[src/rtl/fp_int_weight_serializer_pkg.sv]
// Shared types and helpers for the FP16 x INT weight serializer.
// No logic of its own: state encoding, precision width, precision clamp.
// Used by the job buffer, the serializer top and the MAC-side precision path.
package fp_int_weight_serializer_pkg;

    localparam int PREC_W = 4;

    typedef enum logic [1:0] {
        ST_IDLE  = 2'd0,
        ST_SET   = 2'd1,
        ST_SHIFT = 2'd2,
        ST_WAIT  = 2'd3
    } ser_state_t;

    // A zero precision still carries one bit (the sign), and nothing wider
    // than the weight bus can be streamed.
    function automatic logic [PREC_W-1:0] clamp_prec(
        input logic [PREC_W-1:0] prec,
        input int unsigned       max_bits
    );
        logic [PREC_W-1:0] res;
        if (prec == '0) begin
            res = PREC_W'(1);
        end else if (32'(prec) > max_bits) begin
            res = PREC_W'(max_bits);
        end else begin
            res = prec;
        end
        return res;
    endfunction

endpackage

[src/rtl/fp_int_weight_serializer_if.sv]
// Job-side and MAC-side signal bundle of the weight serializer.
// Pure wiring, no latency.
// Job side is valid/ready; MAC side is strobe/valid with a done return.
interface fp_int_weight_serializer_if #(
    parameter int ACT_WIDTH  = 16,
    parameter int MAX_W_BITS = 8
);
    logic                                          in_valid;
    logic                                          in_ready;
    logic [ACT_WIDTH-1:0]                          in_act;
    logic [MAX_W_BITS-1:0]                         in_w;
    logic [fp_int_weight_serializer_pkg::PREC_W-1:0] in_precision;

    logic                                          mac_set;
    logic [ACT_WIDTH-1:0]                          mac_act;
    logic                                          mac_valid;
    logic                                          mac_w;
    logic [fp_int_weight_serializer_pkg::PREC_W-1:0] mac_precision;
    logic                                          mac_done;

    // Serializer side
    modport slave (
        input  in_valid, in_act, in_w, in_precision, mac_done,
        output in_ready, mac_set, mac_act, mac_valid, mac_w, mac_precision
    );

    // Job producer / MAC side
    modport master (
        output in_valid, in_act, in_w, in_precision, mac_done,
        input  in_ready, mac_set, mac_act, mac_valid, mac_w, mac_precision
    );
endinterface

[src/rtl/fp_int_job_buffer.sv]
// One-deep register slice holding a pending job (act, w, clamped precision).
// Latency: 1 cycle from accept to buf_full.
// Backpressure: in_ready is low while the slot is occupied.
module fp_int_job_buffer
    import fp_int_weight_serializer_pkg::*;
#(
    parameter int ACT_WIDTH  = 16,
    parameter int MAX_W_BITS = 8
) (
    input  logic                  clk,
    input  logic                  rst,
    input  logic                  in_valid,
    output logic                  in_ready,
    input  logic [ACT_WIDTH-1:0]  in_act,
    input  logic [MAX_W_BITS-1:0] in_w,
    input  logic [PREC_W-1:0]     in_precision,
    input  logic                  pop,
    output logic                  buf_full,
    output logic [ACT_WIDTH-1:0]  buf_act,
    output logic [MAX_W_BITS-1:0] buf_w,
    output logic [PREC_W-1:0]     buf_prec
);

    logic accept;

    assign in_ready = !buf_full;
    assign accept   = in_valid && in_ready;

    // Slot occupancy and payload; a new job overrides a same-cycle pop.
    always_ff @(posedge clk or negedge rst) begin
        if (!rst) begin
            buf_full <= 1'b0;
            buf_act  <= '0;
            buf_w    <= '0;
            buf_prec <= '0;
        end else if (accept) begin
            buf_full <= 1'b1;
            buf_act  <= in_act;
            buf_w    <= in_w;
            buf_prec <= clamp_prec(in_precision, MAX_W_BITS);
        end else if (pop) begin
            buf_full <= 1'b0;
        end
    end

endmodule

[src/rtl/fp_int_weight_serializer.sv]
// Drives the bit-serial FP16 x INT MAC: one set cycle, then the weight LSB-first.
// Latency: accept at t -> mac_set at t+2 -> bits t+3 .. t+2+P, then wait for mac_done.
// Backpressure: one job buffered while another is in flight; in_ready low when full.
module fp_int_weight_serializer
    import fp_int_weight_serializer_pkg::*;
#(
    parameter int ACT_WIDTH  = 16,
    parameter int MAX_W_BITS = 8,
    parameter int CNT_WIDTH  = 16
) (
    input  logic                     clk,
    input  logic                     rst,
    fp_int_weight_serializer_if.slave bus,
    output logic                     busy,
    output logic [CNT_WIDTH-1:0]     jobs_done,
    output logic                     proto_err
);

    ser_state_t            state, state_nxt;
    logic                  pop;
    logic                  done_ok;
    logic                  buf_full;
    logic [ACT_WIDTH-1:0]  buf_act;
    logic [MAX_W_BITS-1:0] buf_w;
    logic [PREC_W-1:0]     buf_prec;
    logic [MAX_W_BITS-1:0] shreg;
    logic [PREC_W-1:0]     bit_cnt;
    logic [ACT_WIDTH-1:0]  act_q;
    logic [PREC_W-1:0]     prec_q;

    fp_int_job_buffer #(
        .ACT_WIDTH  (ACT_WIDTH),
        .MAX_W_BITS (MAX_W_BITS)
    ) u_job_buffer (
        .clk          (clk),
        .rst          (rst),
        .in_valid     (bus.in_valid),
        .in_ready     (bus.in_ready),
        .in_act       (bus.in_act),
        .in_w         (bus.in_w),
        .in_precision (bus.in_precision),
        .pop          (pop),
        .buf_full     (buf_full),
        .buf_act      (buf_act),
        .buf_w        (buf_w),
        .buf_prec     (buf_prec)
    );

    // State register
    always_ff @(posedge clk or negedge rst) begin
        if (!rst) begin
            state <= ST_IDLE;
        end else begin
            state <= state_nxt;
        end
    end

    // Next state; pop marks the transition into SET, when the job is loaded.
    always_comb begin
        state_nxt = state;
        pop       = 1'b0;
        done_ok   = 1'b0;
        case (state)
            ST_IDLE: begin
                if (buf_full) begin
                    state_nxt = ST_SET;
                    pop       = 1'b1;
                end
            end
            ST_SET: begin
                state_nxt = ST_SHIFT;
            end
            ST_SHIFT: begin
                if (bit_cnt == PREC_W'(1)) begin
                    state_nxt = ST_WAIT;
                end
            end
            ST_WAIT: begin
                if (bus.mac_done) begin
                    done_ok = 1'b1;
                    if (buf_full) begin
                        state_nxt = ST_SET;
                        pop       = 1'b1;
                    end else begin
                        state_nxt = ST_IDLE;
                    end
                end
            end
            default: begin
                state_nxt = ST_IDLE;
            end
        endcase
    end

    // Job datapath: load on entry to SET, shift one bit per SHIFT cycle.
    always_ff @(posedge clk or negedge rst) begin
        if (!rst) begin
            act_q   <= '0;
            prec_q  <= '0;
            shreg   <= '0;
            bit_cnt <= '0;
        end else if (pop) begin
            act_q   <= buf_act;
            prec_q  <= buf_prec;
            shreg   <= buf_w;
            bit_cnt <= buf_prec;
        end else if (state == ST_SHIFT) begin
            shreg   <= shreg >> 1;
            bit_cnt <= bit_cnt - PREC_W'(1);
        end
    end

    // Completion counter (wraps) and sticky protocol error.
    always_ff @(posedge clk or negedge rst) begin
        if (!rst) begin
            jobs_done <= '0;
            proto_err <= 1'b0;
        end else begin
            if (done_ok) begin
                jobs_done <= jobs_done + CNT_WIDTH'(1);
            end
            if (bus.mac_done && (state != ST_WAIT)) begin
                proto_err <= 1'b1;
            end
        end
    end

    assign bus.mac_set       = (state == ST_SET);
    assign bus.mac_valid     = (state == ST_SHIFT);
    assign bus.mac_w         = (state == ST_SHIFT) && shreg[0];
    assign bus.mac_act       = act_q;
    assign bus.mac_precision = prec_q;
    assign busy              = (state != ST_IDLE);

endmodule
[src/flat_wrapper.sv]
// flat-port wrapper written by rule: the top's interface ports become plain ports
module fp_int_weight_serializer_flat import fp_int_weight_serializer_pkg::*;
#(
    parameter int ACT_WIDTH  = 16,
    parameter int MAX_W_BITS = 8,
    parameter int CNT_WIDTH  = 16
)
  (clk, rst, busy, jobs_done, proto_err, bus_in_valid, bus_in_act, bus_in_w, bus_in_precision, bus_mac_done, bus_in_ready, bus_mac_set, bus_mac_act, bus_mac_valid, bus_mac_w, bus_mac_precision);
  fp_int_weight_serializer_if #(.ACT_WIDTH(ACT_WIDTH), .MAX_W_BITS(MAX_W_BITS)) bus_i ();
  input  logic clk;
  input  logic rst;
  output logic busy;
  output logic [CNT_WIDTH-1:0] jobs_done;
  output logic proto_err;
  input wire logic [$bits(bus_i.in_valid)-1:0] bus_in_valid;
  input wire logic [$bits(bus_i.in_act)-1:0] bus_in_act;
  input wire logic [$bits(bus_i.in_w)-1:0] bus_in_w;
  input wire logic [$bits(bus_i.in_precision)-1:0] bus_in_precision;
  input wire logic [$bits(bus_i.mac_done)-1:0] bus_mac_done;
  output wire logic [$bits(bus_i.in_ready)-1:0] bus_in_ready;
  output wire logic [$bits(bus_i.mac_set)-1:0] bus_mac_set;
  output wire logic [$bits(bus_i.mac_act)-1:0] bus_mac_act;
  output wire logic [$bits(bus_i.mac_valid)-1:0] bus_mac_valid;
  output wire logic [$bits(bus_i.mac_w)-1:0] bus_mac_w;
  output wire logic [$bits(bus_i.mac_precision)-1:0] bus_mac_precision;
  assign bus_i.in_valid = bus_in_valid;
  assign bus_i.in_act = bus_in_act;
  assign bus_i.in_w = bus_in_w;
  assign bus_i.in_precision = bus_in_precision;
  assign bus_i.mac_done = bus_mac_done;
  assign bus_in_ready = bus_i.in_ready;
  assign bus_mac_set = bus_i.mac_set;
  assign bus_mac_act = bus_i.mac_act;
  assign bus_mac_valid = bus_i.mac_valid;
  assign bus_mac_w = bus_i.mac_w;
  assign bus_mac_precision = bus_i.mac_precision;
  fp_int_weight_serializer #(.ACT_WIDTH(ACT_WIDTH), .MAX_W_BITS(MAX_W_BITS), .CNT_WIDTH(CNT_WIDTH)) u_core (.clk(clk), .rst(rst), .bus(bus_i), .busy(busy), .jobs_done(jobs_done), .proto_err(proto_err));
endmodule
[config.mk]
export PLATFORM = ihp-sg13g2
export DESIGN_NAME = fp_int_weight_serializer_flat
export DESIGN_NICKNAME = d
export VERILOG_FILES = /design/src/rtl/fp_int_weight_serializer_pkg.sv /design/src/rtl/fp_int_weight_serializer_if.sv /design/src/rtl/fp_int_job_buffer.sv /design/src/rtl/fp_int_weight_serializer.sv /design/src/flat_wrapper.sv
export SDC_FILE = /design/constraint.sdc
export NUM_CORES = 1
export LEC_CHECK = 0
export ABC_AREA = 1
export CAP_MARGIN = 25
export CORE_AREA = 20 20 143 146
export CTS_CLUSTER_DIAMETER = 80
export DETAILED_ROUTE_END_ITERATION = 8
export DIE_AREA = 0 0 163 166
export DONT_BUFFER_PORTS = 1
export PLACE_DENSITY = 0.59
export SETUP_SLACK_MARGIN = 0.2
export SKIP_CTS_REPAIR_TIMING = 1
export SYNTH_ARGS = -nofsm -noshare
export SYNTH_HDL_FRONTEND = slang
export SYNTH_SLANG_ARGS = --single-unit
[constraint.sdc]
create_clock -name clk -period 1.5 [get_ports clk]
set_input_delay 0.3 -clock clk [delete_from_list [all_inputs] [get_ports clk]]
set_output_delay 0.3 -clock clk [all_outputs]
set_load 0.005 [all_outputs]
==> summary.md, run 1 <==
| Metric | Value |
|---|---|
| Clk Latency, worst-skew pair | `0.33 ns` |
| Sequential share of power | `63.2%` |
| Starting Density | `40.2%` |
| Post-Route WL | `9.72 mm` |
| Crit. End Element | `flip-flop` |
| DR vias | `2049` |
| Core area | `14800 µm²` |
| GRT Residual Overflow | `0` |
| DP Cell Count | `310` |
| Share of layout cells above drive strength 1 | `12.7%` |
| Final hold viol count | `0` |
| Main synth FF type | `dfrbpq_1` |
| Max IR drop VDD | `8.43 mV` |
| Final GP Congestion | `0.510` |
| Syn-to-layout area delta | `9.15%` |
| Setup tns final | `0 ns` |
| Slew Viols, Final | `0` |
| Vias per cell | `6.19` |
| Chip height | `166 µm` |
| Yosys Warn Count | `1` |
| Post-synthesis cell count | `300` |
| Final worst path period share | `88.9%` |
| Comb pwr share | `18.1%` |
| FP Rows | `32` |
| Failing checks | `max-fanout violations` |
| Area share of the largest cell type after synthesis | `65.9%` |
| First-pass GRT wire length | `15.0 mm` |
| WL Metal3 | `4.69 mm` |
| Final HPWL DP | `7.02 mm` |
| Area leader, netlist | `dfrbpq_1` |
| WL Metal4 | `15 µm` |
| Initial detailed-routing violation count | `77` |
| Wire per inst | `29.4 µm` |
| Critical path class | `reg -> reg` |
| Clk_skew | `0.00331 ns` |
| Status | `complete, but fails checks` |
| Clk pin slew, worst setup/hold paths | `0.03 ns` |
| Clock tree buffer depth | `2` |
| RSZ-0062 raised after global routing | `yes` |
| Leakage power | `556 nW` |
| I/O Buffers | `0` |
| Non-filler instance count after layout | `331` |
| Synth area leaders | `dfrbpq_1 66%, mux2_1 6.4%, o21ai_1 4.9%` |
| Period minus WS final | `1.33 ns` |
| CTS Sinks | `80` |
| Rel. slew slack | `92.6%` |
| Seq/Total Area, Yosys | `65.9%` |
| #FFs+latches synth | `80` |
| CTS tree | `done` |
| Final core utilization | `43.9%` |
| Setup-failing EPs final | `0` |
| CP required | `1.71 ns` |
| TAP cells | `0` |
| DRC viols | `0` |
| Vias in the first global route | `2237` |
| HP Class | `in -> async` |
| Root Driver | `buf_4` |
| Switching pwr | `1.55 mW` |
| Clock power frac | `18.7%` |
| Crit path DAT | `1.55 ns` |
| Top Metal Used | `Metal4` |
| H-tree Lvls | `4` |
| Die area | `27100 µm²` |
| Reg2reg path depth | `9` |
| Routed Antenna Nets | `0` |
| MaxCap Viol Count | `0` |
| Net count after synthesis | `332` |
| Worst Tran Pin Value | `0.186 ns` |
| DRT Pass-1 Iters | `4` |
| Top cells by count, synth | `80 x dfrbpq_1, 46 x inv_1, 32 x o21ai_1` |
| Total GRT Usage | `5.07%` |
| Mean Syn Cell Area | `19.8 µm²` |
| Die Width | `163 µm` |
| ANT cells | `0` |
| Switch share | `22.0%` |
| Pwr Total | `7.06 mW` |
| TritonCTS buffer count | `17` |
| Metal2 Wirelength | `5.02 mm` |
| Max FO, Critical Path | `4` |
| Io pins | `74` |
| CP Launch Type | `flip-flop` |
| Max-fanout violation count | `1` |
| Largest net degree at the start of global routing | `81` |
| Power Internal | `5.51 mW` |
| Power density over cell area | `1090 nW/µm²` |
| Netlist cell types | `21` |
| Fin nets | `365` |
| Top-count cell post-synth | `dfrbpq_1` |
| Worst hold slack | `0.0716 ns` |
| Max Clk Rate | `750 MHz` |
| Mapped Area | `5950 µm²` |
| Initial antenna violation count | `0` |
[logic make-up (layout without fill, tap and decap cells)]
group | Yosys count | after routing | share of synthesized area, %
flip-flops | 80 | 80 | 65.9
AND/OR/NAND/NOR | 74 | 74 | 10.2
AO/OA/AOI/OAI | 57 | 57 | 9.02
buffers and inverters | 56 | 87 | 5.52
multiplexers | 21 | 21 | 6.40
XOR/XNOR | 12 | 12 | 2.93
[area by class of cell]
cell class,count,area (µm²)
multi-input combinational,164,1730
sequential,80,3930
timing repair buffer,23,187
fill,861,8310
clock buffer,17,392
inverter,47,261
[power by group through the flow]
stage / sequential, mW / clock [mW] / combinational (mW)
floorplan: 4.37 / 0 / 0.954
global route: 4.55 / 1.44 / 1.47
global placement: 4.49 / 0 / 1.20
CTS: 4.47 / 1.36 / 1.25
finish: 4.46 / 1.32 / 1.28
detailed placement: 4.50 / 0 / 1.25
[flip-flops by register name, summed over array words and instances, names as in the netlist]
signal and flops:
u_core.bit_cnt 4, u_core.bus.mac_act 16, u_core.bus.mac_precision 4, u_core.jobs_done 16, u_core.proto_err 1, u_core.shreg 8
u_core.state 2, u_core.u_job_buffer.buf_act 16, u_core.u_job_buffer.buf_full 1, u_core.u_job_buffer.buf_prec 4, u_core.u_job_buffer.buf_w 8
[layer usage]
| layer | track usage, % | vias to the layer above |
|---|---|---|
| Metal5 | 0 | - |
| Metal3 | 8.99 | 6 |
| Metal4 | 0 | 0 |
| Metal2 | 11.5 | 936 |
| Metal1 | - | 1107 |
[layout by cell type, fill, tap and decap left out]
cell type   n
a21o_1      2
a21oi_1    16
a22oi_1     7
buf_1      15
buf_2       7
buf_4       2
buf_8      16
dfrbpq_1   76
dfrbpq_2    4
inv_1      44
inv_2       3
mux2_1     21
nand2_1    31
nand2_2     1
nand3_1     8
nand4_1     5
nor2_1     19
nor2_2      4
nor2b_1     1
nor3_2      5
o21ai_1    32
xnor2_1     9
xor2_1      3
[path summary, 6_finish.rpt]
check	end	slack, ns	start
max	u_core.jobs_done[14]	0.17	u_core.jobs_done[1]
max in group asynchronous	u_core.u_job_buffer.buf_w[1]	1.37	rst
max reg2reg	u_core.jobs_done[14]	0.17	u_core.jobs_done[1]
min in group clk	u_core.u_job_buffer.buf_act[5]	0.07	bus_in_act[5]
min	u_core.u_job_buffer.buf_act[7]	0.07	rst
min reg2reg	u_core.bus.mac_act[6]	0.29	u_core.u_job_buffer.buf_act[6]
[critical path, stage by stage, from the launching register on]
cell	delay [ns]
dfrbpq_2	0.21
nand2_2	0.06
nor3_2	0.09
nand4_1	0.17
nor3_2	0.13
nand4_1	0.20
nor3_2	0.19
nand2_1	0.08
nand2_1	0.04
nand2_1	0.04
[per-stage QoR]
step / area [µm²] / setup slack (ns)
floorplan: 5950 / 0.269
global placement: 6020 / 0.101
detailed placement: 6020 / 0.0604
CTS: 6410 / 0.0513
global route: 6490 / 0.0204
finish: 6490 / 0.166
No activity file was read; power rests on OpenSTA's default activity.
==> run 2, diff against run 1 <==
--- a/config.mk
+++ b/config.mk
@@ -7,3 +7,2 @@
 export LEC_CHECK = 0
-export ABC_AREA = 1
 export CAP_MARGIN = 25
@@ -14,3 +13,3 @@
 export DONT_BUFFER_PORTS = 1
-export PLACE_DENSITY = 0.59
+export PLACE_DENSITY = 0.58
 export SETUP_SLACK_MARGIN = 0.2
==> constraint.sdc (replaced) <==
create_clock -name clk -period 1.5 [get_ports clk]
set_input_delay 0 -clock clk [delete_from_list [all_inputs] [get_ports clk]]
set_output_delay 0 -clock clk [all_outputs]
set_load 0.005 [all_outputs]
==> run 2 against run 1 <==
  * The run ends with negative hold slack, max-fanout violations unresolved
  * Cell area grew 6.4%
  * Die area is the same
  * Clock power is essentially flat
  * First-iteration DRC count grew 27%
  * Register-to-register slack gained 0.14 ns
  * Hold slack lost 0.30 ns
  * Setup slack gained 0.14 ns
  * Sequential power is essentially flat
  * Synthesized cell count shrank 15%
  * Fmax grew 12%
  * Count of clock-buffer cells in the layout is the same
  * Largest cell class unchanged
  * Largest power group unchanged
==> summary.md, run 2 <==
| Metric | Value |
|---|---|
| Reg2reg end | `u_core.shreg[5]` |
| Pwr Total | `7.01 mW` |
| Routed Antenna Nets | `0` |
| FP Rows | `32` |
| Chip height | `166 µm` |
| DP Area | `5960 µm²` |
| Worst hold slack | `-0.233 ns` |
| Net count after synthesis | `286` |
| GRT Residual Overflow | `0` |
| DRC viols | `0` |
| Max FO, Critical Path | `8` |
| Io pins | `74` |
| I/O Buffers | `0` |
| Final core utilization | `46.7%` |
| Clk_skew | `0.00491 ns` |
| CTS tree | `done` |
| Area leader, netlist | `dfrbpq_1` |
| Synth area leaders | `dfrbpq_1 66%, mux2_1 11%, o21ai_1 3.5%` |
| Final HPWL DP | `6.88 mm` |
| Rel. slew slack | `82.4%` |
| Top cells by count, synth | `80 x dfrbpq_1, 36 x mux2_1, 23 x o21ai_1` |
| CP required | `1.70 ns` |
| Non-filler instance count after layout | `312` |
| Crit path DAT | `1.39 ns` |
| Starting Density | `39.9%` |
| Worst slack at placement | `0.315 ns` |
| TAP cells | `0` |
| Seq/Total Area, Yosys | `66.4%` |
| HP Class | `in -> async` |
| CP Launch Type | `flip-flop` |
| Final worst path period share | `79.4%` |
| Largest net degree at the start of global routing | `81` |
| Metal2 Wirelength | `5.39 mm` |
| Share of layout cells above drive strength 1 | `7.69%` |
| H-tree Lvls | `4` |
| Syn-to-layout area delta | `17.0%` |
| Die area | `27100 µm²` |
| Failing checks | `negative hold slack, max-fanout violations` |
| ANT cells | `0` |
| Status | `complete, but fails checks` |
| Final WS setup | `0.308 ns` |
| Max IR drop VDD | `34.5 mV` |
| Netlist cell types | `28` |
| Vias per cell | `6.04` |
| WL Metal3 | `4.24 mm` |
| Fin nets | `346` |
| Main synth FF type | `dfrbpq_1` |
| Mean Syn Cell Area | `23.2 µm²` |
| Root Driver | `buf_4` |
| Max Clk Rate | `839 MHz` |
| R2R Setup Slk | `0.31 ns` |
| Reg2reg path depth | `6` |
| Max-fanout violation count | `1` |
| Area share of the largest cell type after synthesis | `66.4%` |
| Post-Route WL | `9.66 mm` |
| Layout fillers | `811` |
| CTS Sinks | `80` |
| #FFs+latches synth | `80` |
| Core area | `14800 µm²` |
| WL Metal4 | `38 µm` |
| Initial antenna violation count | `0` |
| DR vias | `1883` |
| First-pass GRT wire length | `14.2 mm` |
| RSZ-0062 raised after global routing | `no` |
| DRT Pass-1 Iters | `4` |
| Worst Tran Pin Value | `0.441 ns` |
| Post-route cell area | `6910 µm²` |
| Period minus WS final | `1.19 ns` |
| Power density over cell area | `1010 nW/µm²` |
| Setup tns final | `0 ns` |
| Clk Latency, worst-skew pair | `0.33 ns` |
| Initial detailed-routing violation count | `98` |
| Total GRT Usage | `4.90%` |
| DP Cell Count | `261` |
| Yosys Warn Count | `1` |
| Mapped Area | `5900 µm²` |
| Slew Viols, Final | `0` |
| Setup-failing EPs final | `0` |
| Top Metal Used | `Metal4` |
| Clk pin slew, worst setup/hold paths | `0.03 ns` |
| MaxCap Viol Count | `0` |
| Critical path class | `reg -> reg` |
| TritonCTS buffer count | `17` |
| Wire per inst | `31.0 µm` |
| Vias in the first global route | `1938` |
| Crit. End Element | `flip-flop` |
| Final hold viol count | `80` |
| Clock tree buffer depth | `2` |
| FF-to-FF Start | `u_core.state[1]` |
| Most frequent cells in the layout | `80 x dfrbpq_1, 36 x mux2_1, 34 x dlygate4sd3_1` |
| Top-count cell post-synth | `dfrbpq_1` |
| Final GP Congestion | `0.498` |
| Post-synthesis cell count | `254` |
| Most common cell after layout, fill and taps aside | `dfrbpq_1` |
| Die Width | `163 µm` |
| Leakage power | `547 nW` |
run 2: how the worst max path moves through the flow:
| stage | slack, ns | end | cells after the start | start |
|---|---|---|---|---|
| 2_1_floorplan | 0.49 | u_core.bus.mac_act[10] | 5 | u_core.state[0] |
| 5_1_grt | 0.21 | u_core.jobs_done[12] | 5 | u_core.state[1] |
| 3_3_place_gp | 0.29 | u_core.u_job_buffer.buf_act[1] | 3 | u_core.u_job_buffer.buf_full |
| 3_5_place_dp | 0.31 | u_core.u_job_buffer.buf_act[15] | 3 | u_core.u_job_buffer.buf_full |
| 4_1_cts | 0.26 | bus_mac_valid | 4 | u_core.state[1] |
| 6_report | 0.31 | u_core.shreg[5] | 6 | u_core.state[1] |
run 2: cell families (layout without fill, tap and decap cells):
| family | Yosys count | after routing | share of synthesized area [%] |
|---|---|---|---|
| multiplexers | 36 | 36 | 11.1 |
| buffers and inverters | 24 | 82 | 2.98 |
| AO/OA/AOI/OAI | 40 | 40 | 6.73 |
| AND/OR/NAND/NOR | 57 | 57 | 8.67 |
| flip-flops | 80 | 80 | 66.4 |
| XOR/XNOR | 17 | 17 | 4.18 |
run 2: cell type report:
type / instances / area, µm² / share of cell area, %
sequential: 80 / 3920 / 56.7
multi-input combinational: 150 / 1810 / 26.3
timing repair buffer: 50 / 702 / 10.2
clock buffer: 17 / 392 / 5.67
inverter: 15 / 81.6 / 1.18
run 2: report_power, final:
part / internal (mW) / switching [mW]
sequential: 4.07 / 0.362
clock: 0.803 / 0.513
combinational: 0.731 / 0.535
run 2: layer usage:
| metal | vias to the layer above | track usage (%) |
|---|---|---|
| Metal4 | 0 | 0 |
| Metal5 | - | 0 |
| Metal3 | 6 | 7.86 |
| Metal2 | 811 | 12.2 |
| Metal1 | 1066 | - |
run 2: critical path, cell delays in order (launching register included):
cell and delay (ns):
dfrbpq_1 0.25, nand3_1 0.11, buf_1 0.15, a21o_1 0.15, buf_1 0.16, buf_1 0.14
o21ai_1 0.09
==> run 3, diff against run 2 <==
Clock period 1.5 ns to 1.15 ns, I/O delays scaled along.
==> run 3 against run 2 <==
  * Utilization increased by 2.0 points
  * Flip-flop and latch count unchanged
  * Non-clock buffer count increased by 18
  * The run still ends with negative hold slack, max-fanout violations unresolved
  * Highest routed layer unchanged
  * Sequential share of layout area decreased by 2.2 points
  * Clock skew increased by 0.0017 ns
  * Hold slack got worse by 0.00099 ns
  * Critical endpoint is now u_core.jobs_done[12]
==> summary.md, run 3 (synthesized netlist as in run 2, its figures left out) <==
| Metric | Value |
|---|---|
| Switch share | `20.7%` |
| Initial detailed-routing violation count | `113` |
| Fin nets | `364` |
| Initial antenna violation count | `0` |
| Sequential share of power | `60.5%` |
| Final WS setup | `0.0985 ns` |
| Chip height | `166 µm` |
| Final HPWL DP | `6.94 mm` |
| DRT Pass-1 Iters | `4` |
| Most frequent cells in the layout | `74 x dfrbpq_1, 39 x buf_1, 36 x mux2_1` |
| Wire per inst | `29.3 µm` |
| MaxCap Viol Count | `0` |
| Comb pwr share | `19.2%` |
| Final worst path period share | `91.4%` |
| Slew Viols, Final | `0` |
| Max-fanout violation count | `1` |
| Worst path max stage delay | `0.22 ns` |
| Clk Latency, worst-skew pair | `0.34 ns` |
| Vias per cell | `5.99` |
| Clk_skew | `0.00660 ns` |
| Failing checks | `negative hold slack, max-fanout violations` |
| Die Width | `163 µm` |
| WP depth | `5` |
| Max FO, Critical Path | `7` |
| CP delay by family, top | `simple AND/OR/NAND/NOR gates` |
| Pwr Total | `9.53 mW` |
| Max IR drop VDD | `9.06 mV` |
| Final hold viol count | `88` |
| I/O Buffers | `0` |
| Non-filler instance count after layout | `345` |
| Max Clk Rate | `951 MHz` |
| CP max stage cell | `dfrbpq_2` |
| Clk pin slew, worst setup/hold paths | `0.03 ns` |
| Period minus WS final | `1.05 ns` |
| Vias in the first global route | `2091` |
| Power density over cell area | `1320 nW/µm²` |
| Crit path DAT | `1.26 ns` |
| Core area | `14800 µm²` |
| Worst slack at placement | `0.0549 ns` |
| Worst Tran Pin Value | `0.219 ns` |
| Root Driver | `buf_4` |
| H-tree Lvls | `4` |
| CTS tree | `done` |
| Setup-failing EPs final | `0` |
| Leakage power | `529 nW` |
| First-pass GRT wire length | `15.1 mm` |
| Switching pwr | `1.97 mW` |
| Reg area | `3930 µm²` |
| DP Cell Count | `266` |
| Syn-to-layout area delta | `22.0%` |
| RSZ-0062 raised after global routing | `yes` |
| Worst hold slack | `-0.234 ns` |
| Clock tree buffer depth | `2` |
| Io pins | `74` |
| Post-Route WL | `10.1 mm` |
| Clock power frac | `20.4%` |
| CTS Sinks | `80` |
| GRT Residual Overflow | `0` |
| Share of layout cells above drive strength 1 | `13.3%` |
| Crit. End Element | `flip-flop` |
| CP Launch Type | `flip-flop` |
| Bufs and invs on worst path | `1` |
| Routed Antenna Nets | `0` |
| Critical path class | `reg -> reg` |
| DR vias | `2065` |
| CP required | `1.36 ns` |
| Starting Density | `39.9%` |
| Worst path cell trace | `nand3_1, buf_4, nor4_2, and4_1, xnor2_1` |
| Most common cell after layout, fill and taps aside | `dfrbpq_1` |
| Multi-input logic area | `1840 µm²` |
| Die area | `27100 µm²` |
| DRC viols | `0` |
| FP Rows | `32` |
| ANT cells | `0` |
| Power Internal | `7.56 mW` |
| HP Class | `in -> async` |
| Status | `complete, but fails checks` |
| Rel. slew slack | `91.2%` |
| Total GRT Usage | `5.09%` |
| Final GP Congestion | `0.492` |
| TritonCTS buffer count | `17` |
| Largest net degree at the start of global routing | `81` |
| Layout fillers | `813` |
| TAP cells | `0` |
| Reg2reg path depth | `5` |
-- run 3: cell types whose count changed in the layout (fill, tap and decap cells not counted), sizes merged --
cell	change
buf	+36
dlygate4sd3	-3
-- run 3: area by class of cell --
type                            count  area share [%]
Timing Repair Buffer               68            11.8
Sequential cell                    80            54.5
Clock buffer                       32            6.95
Multi-Input combinational cell    150            25.6
Inverter                           15            1.16
-- run 3: metal layers --
| metal | routed length, µm | global-route usage (%) | vias up |
|---|---|---|---|
| Metal1 | - | - | 1110 |
| Metal2 | 5760 | 12.8 | 949 |
| Metal3 | 4350 | 8.08 | 6 |
| Metal4 | 16 | 0 | 0 |
| Metal5 | 0 | 0 | - |
-- run 3: through the flow --
| step | instance area, µm² | util, % | hold slack [ns] | setup TNS (ns) |
|---|---|---|---|---|
| 3_5_place_dp | 6010 | 40.6 | 0.0990 | 0 |
| 4_1_cts | 6510 | 44.0 | -0.255 | -0.104 |
| 2_1_floorplan | 5910 | - | 0.0956 | 0 |
| 3_3_place_gp | 6010 | 40.6 | 0.0988 | 0 |
| 5_1_grt | 7200 | 48.7 | -0.239 | 0 |
| 6_report | 7200 | 48.7 | -0.234 | 0 |
-- run 3: worst paths after layout --
kind,start,to,slack [ns]
min in group clk,bus_mac_done,u_core.jobs_done[1],-0.16
worst max register to register,u_core.state[0],u_core.jobs_done[12],0.1
worst min-delay path,rst,u_core.bus.mac_act[9],-0.23
worst min register to register,u_core.jobs_done[5],u_core.jobs_done[5],0.29
worst max-delay path,u_core.state[0],u_core.jobs_done[12],0.1
max in group asynchronous,rst,u_core.shreg[7],1.33
-- run 3: power by group through the flow --
stage | clock network, mW | registers (mW) | logic (mW)
finish | 1.94 | 5.76 | 1.83
global route | 2.10 | 5.89 | 2.04
CTS | 2.00 | 5.79 | 1.64
detailed placement | 0 | 5.82 | 1.64
global placement | 0 | 5.81 | 1.60
floorplan | 0 | 5.65 | 1.29
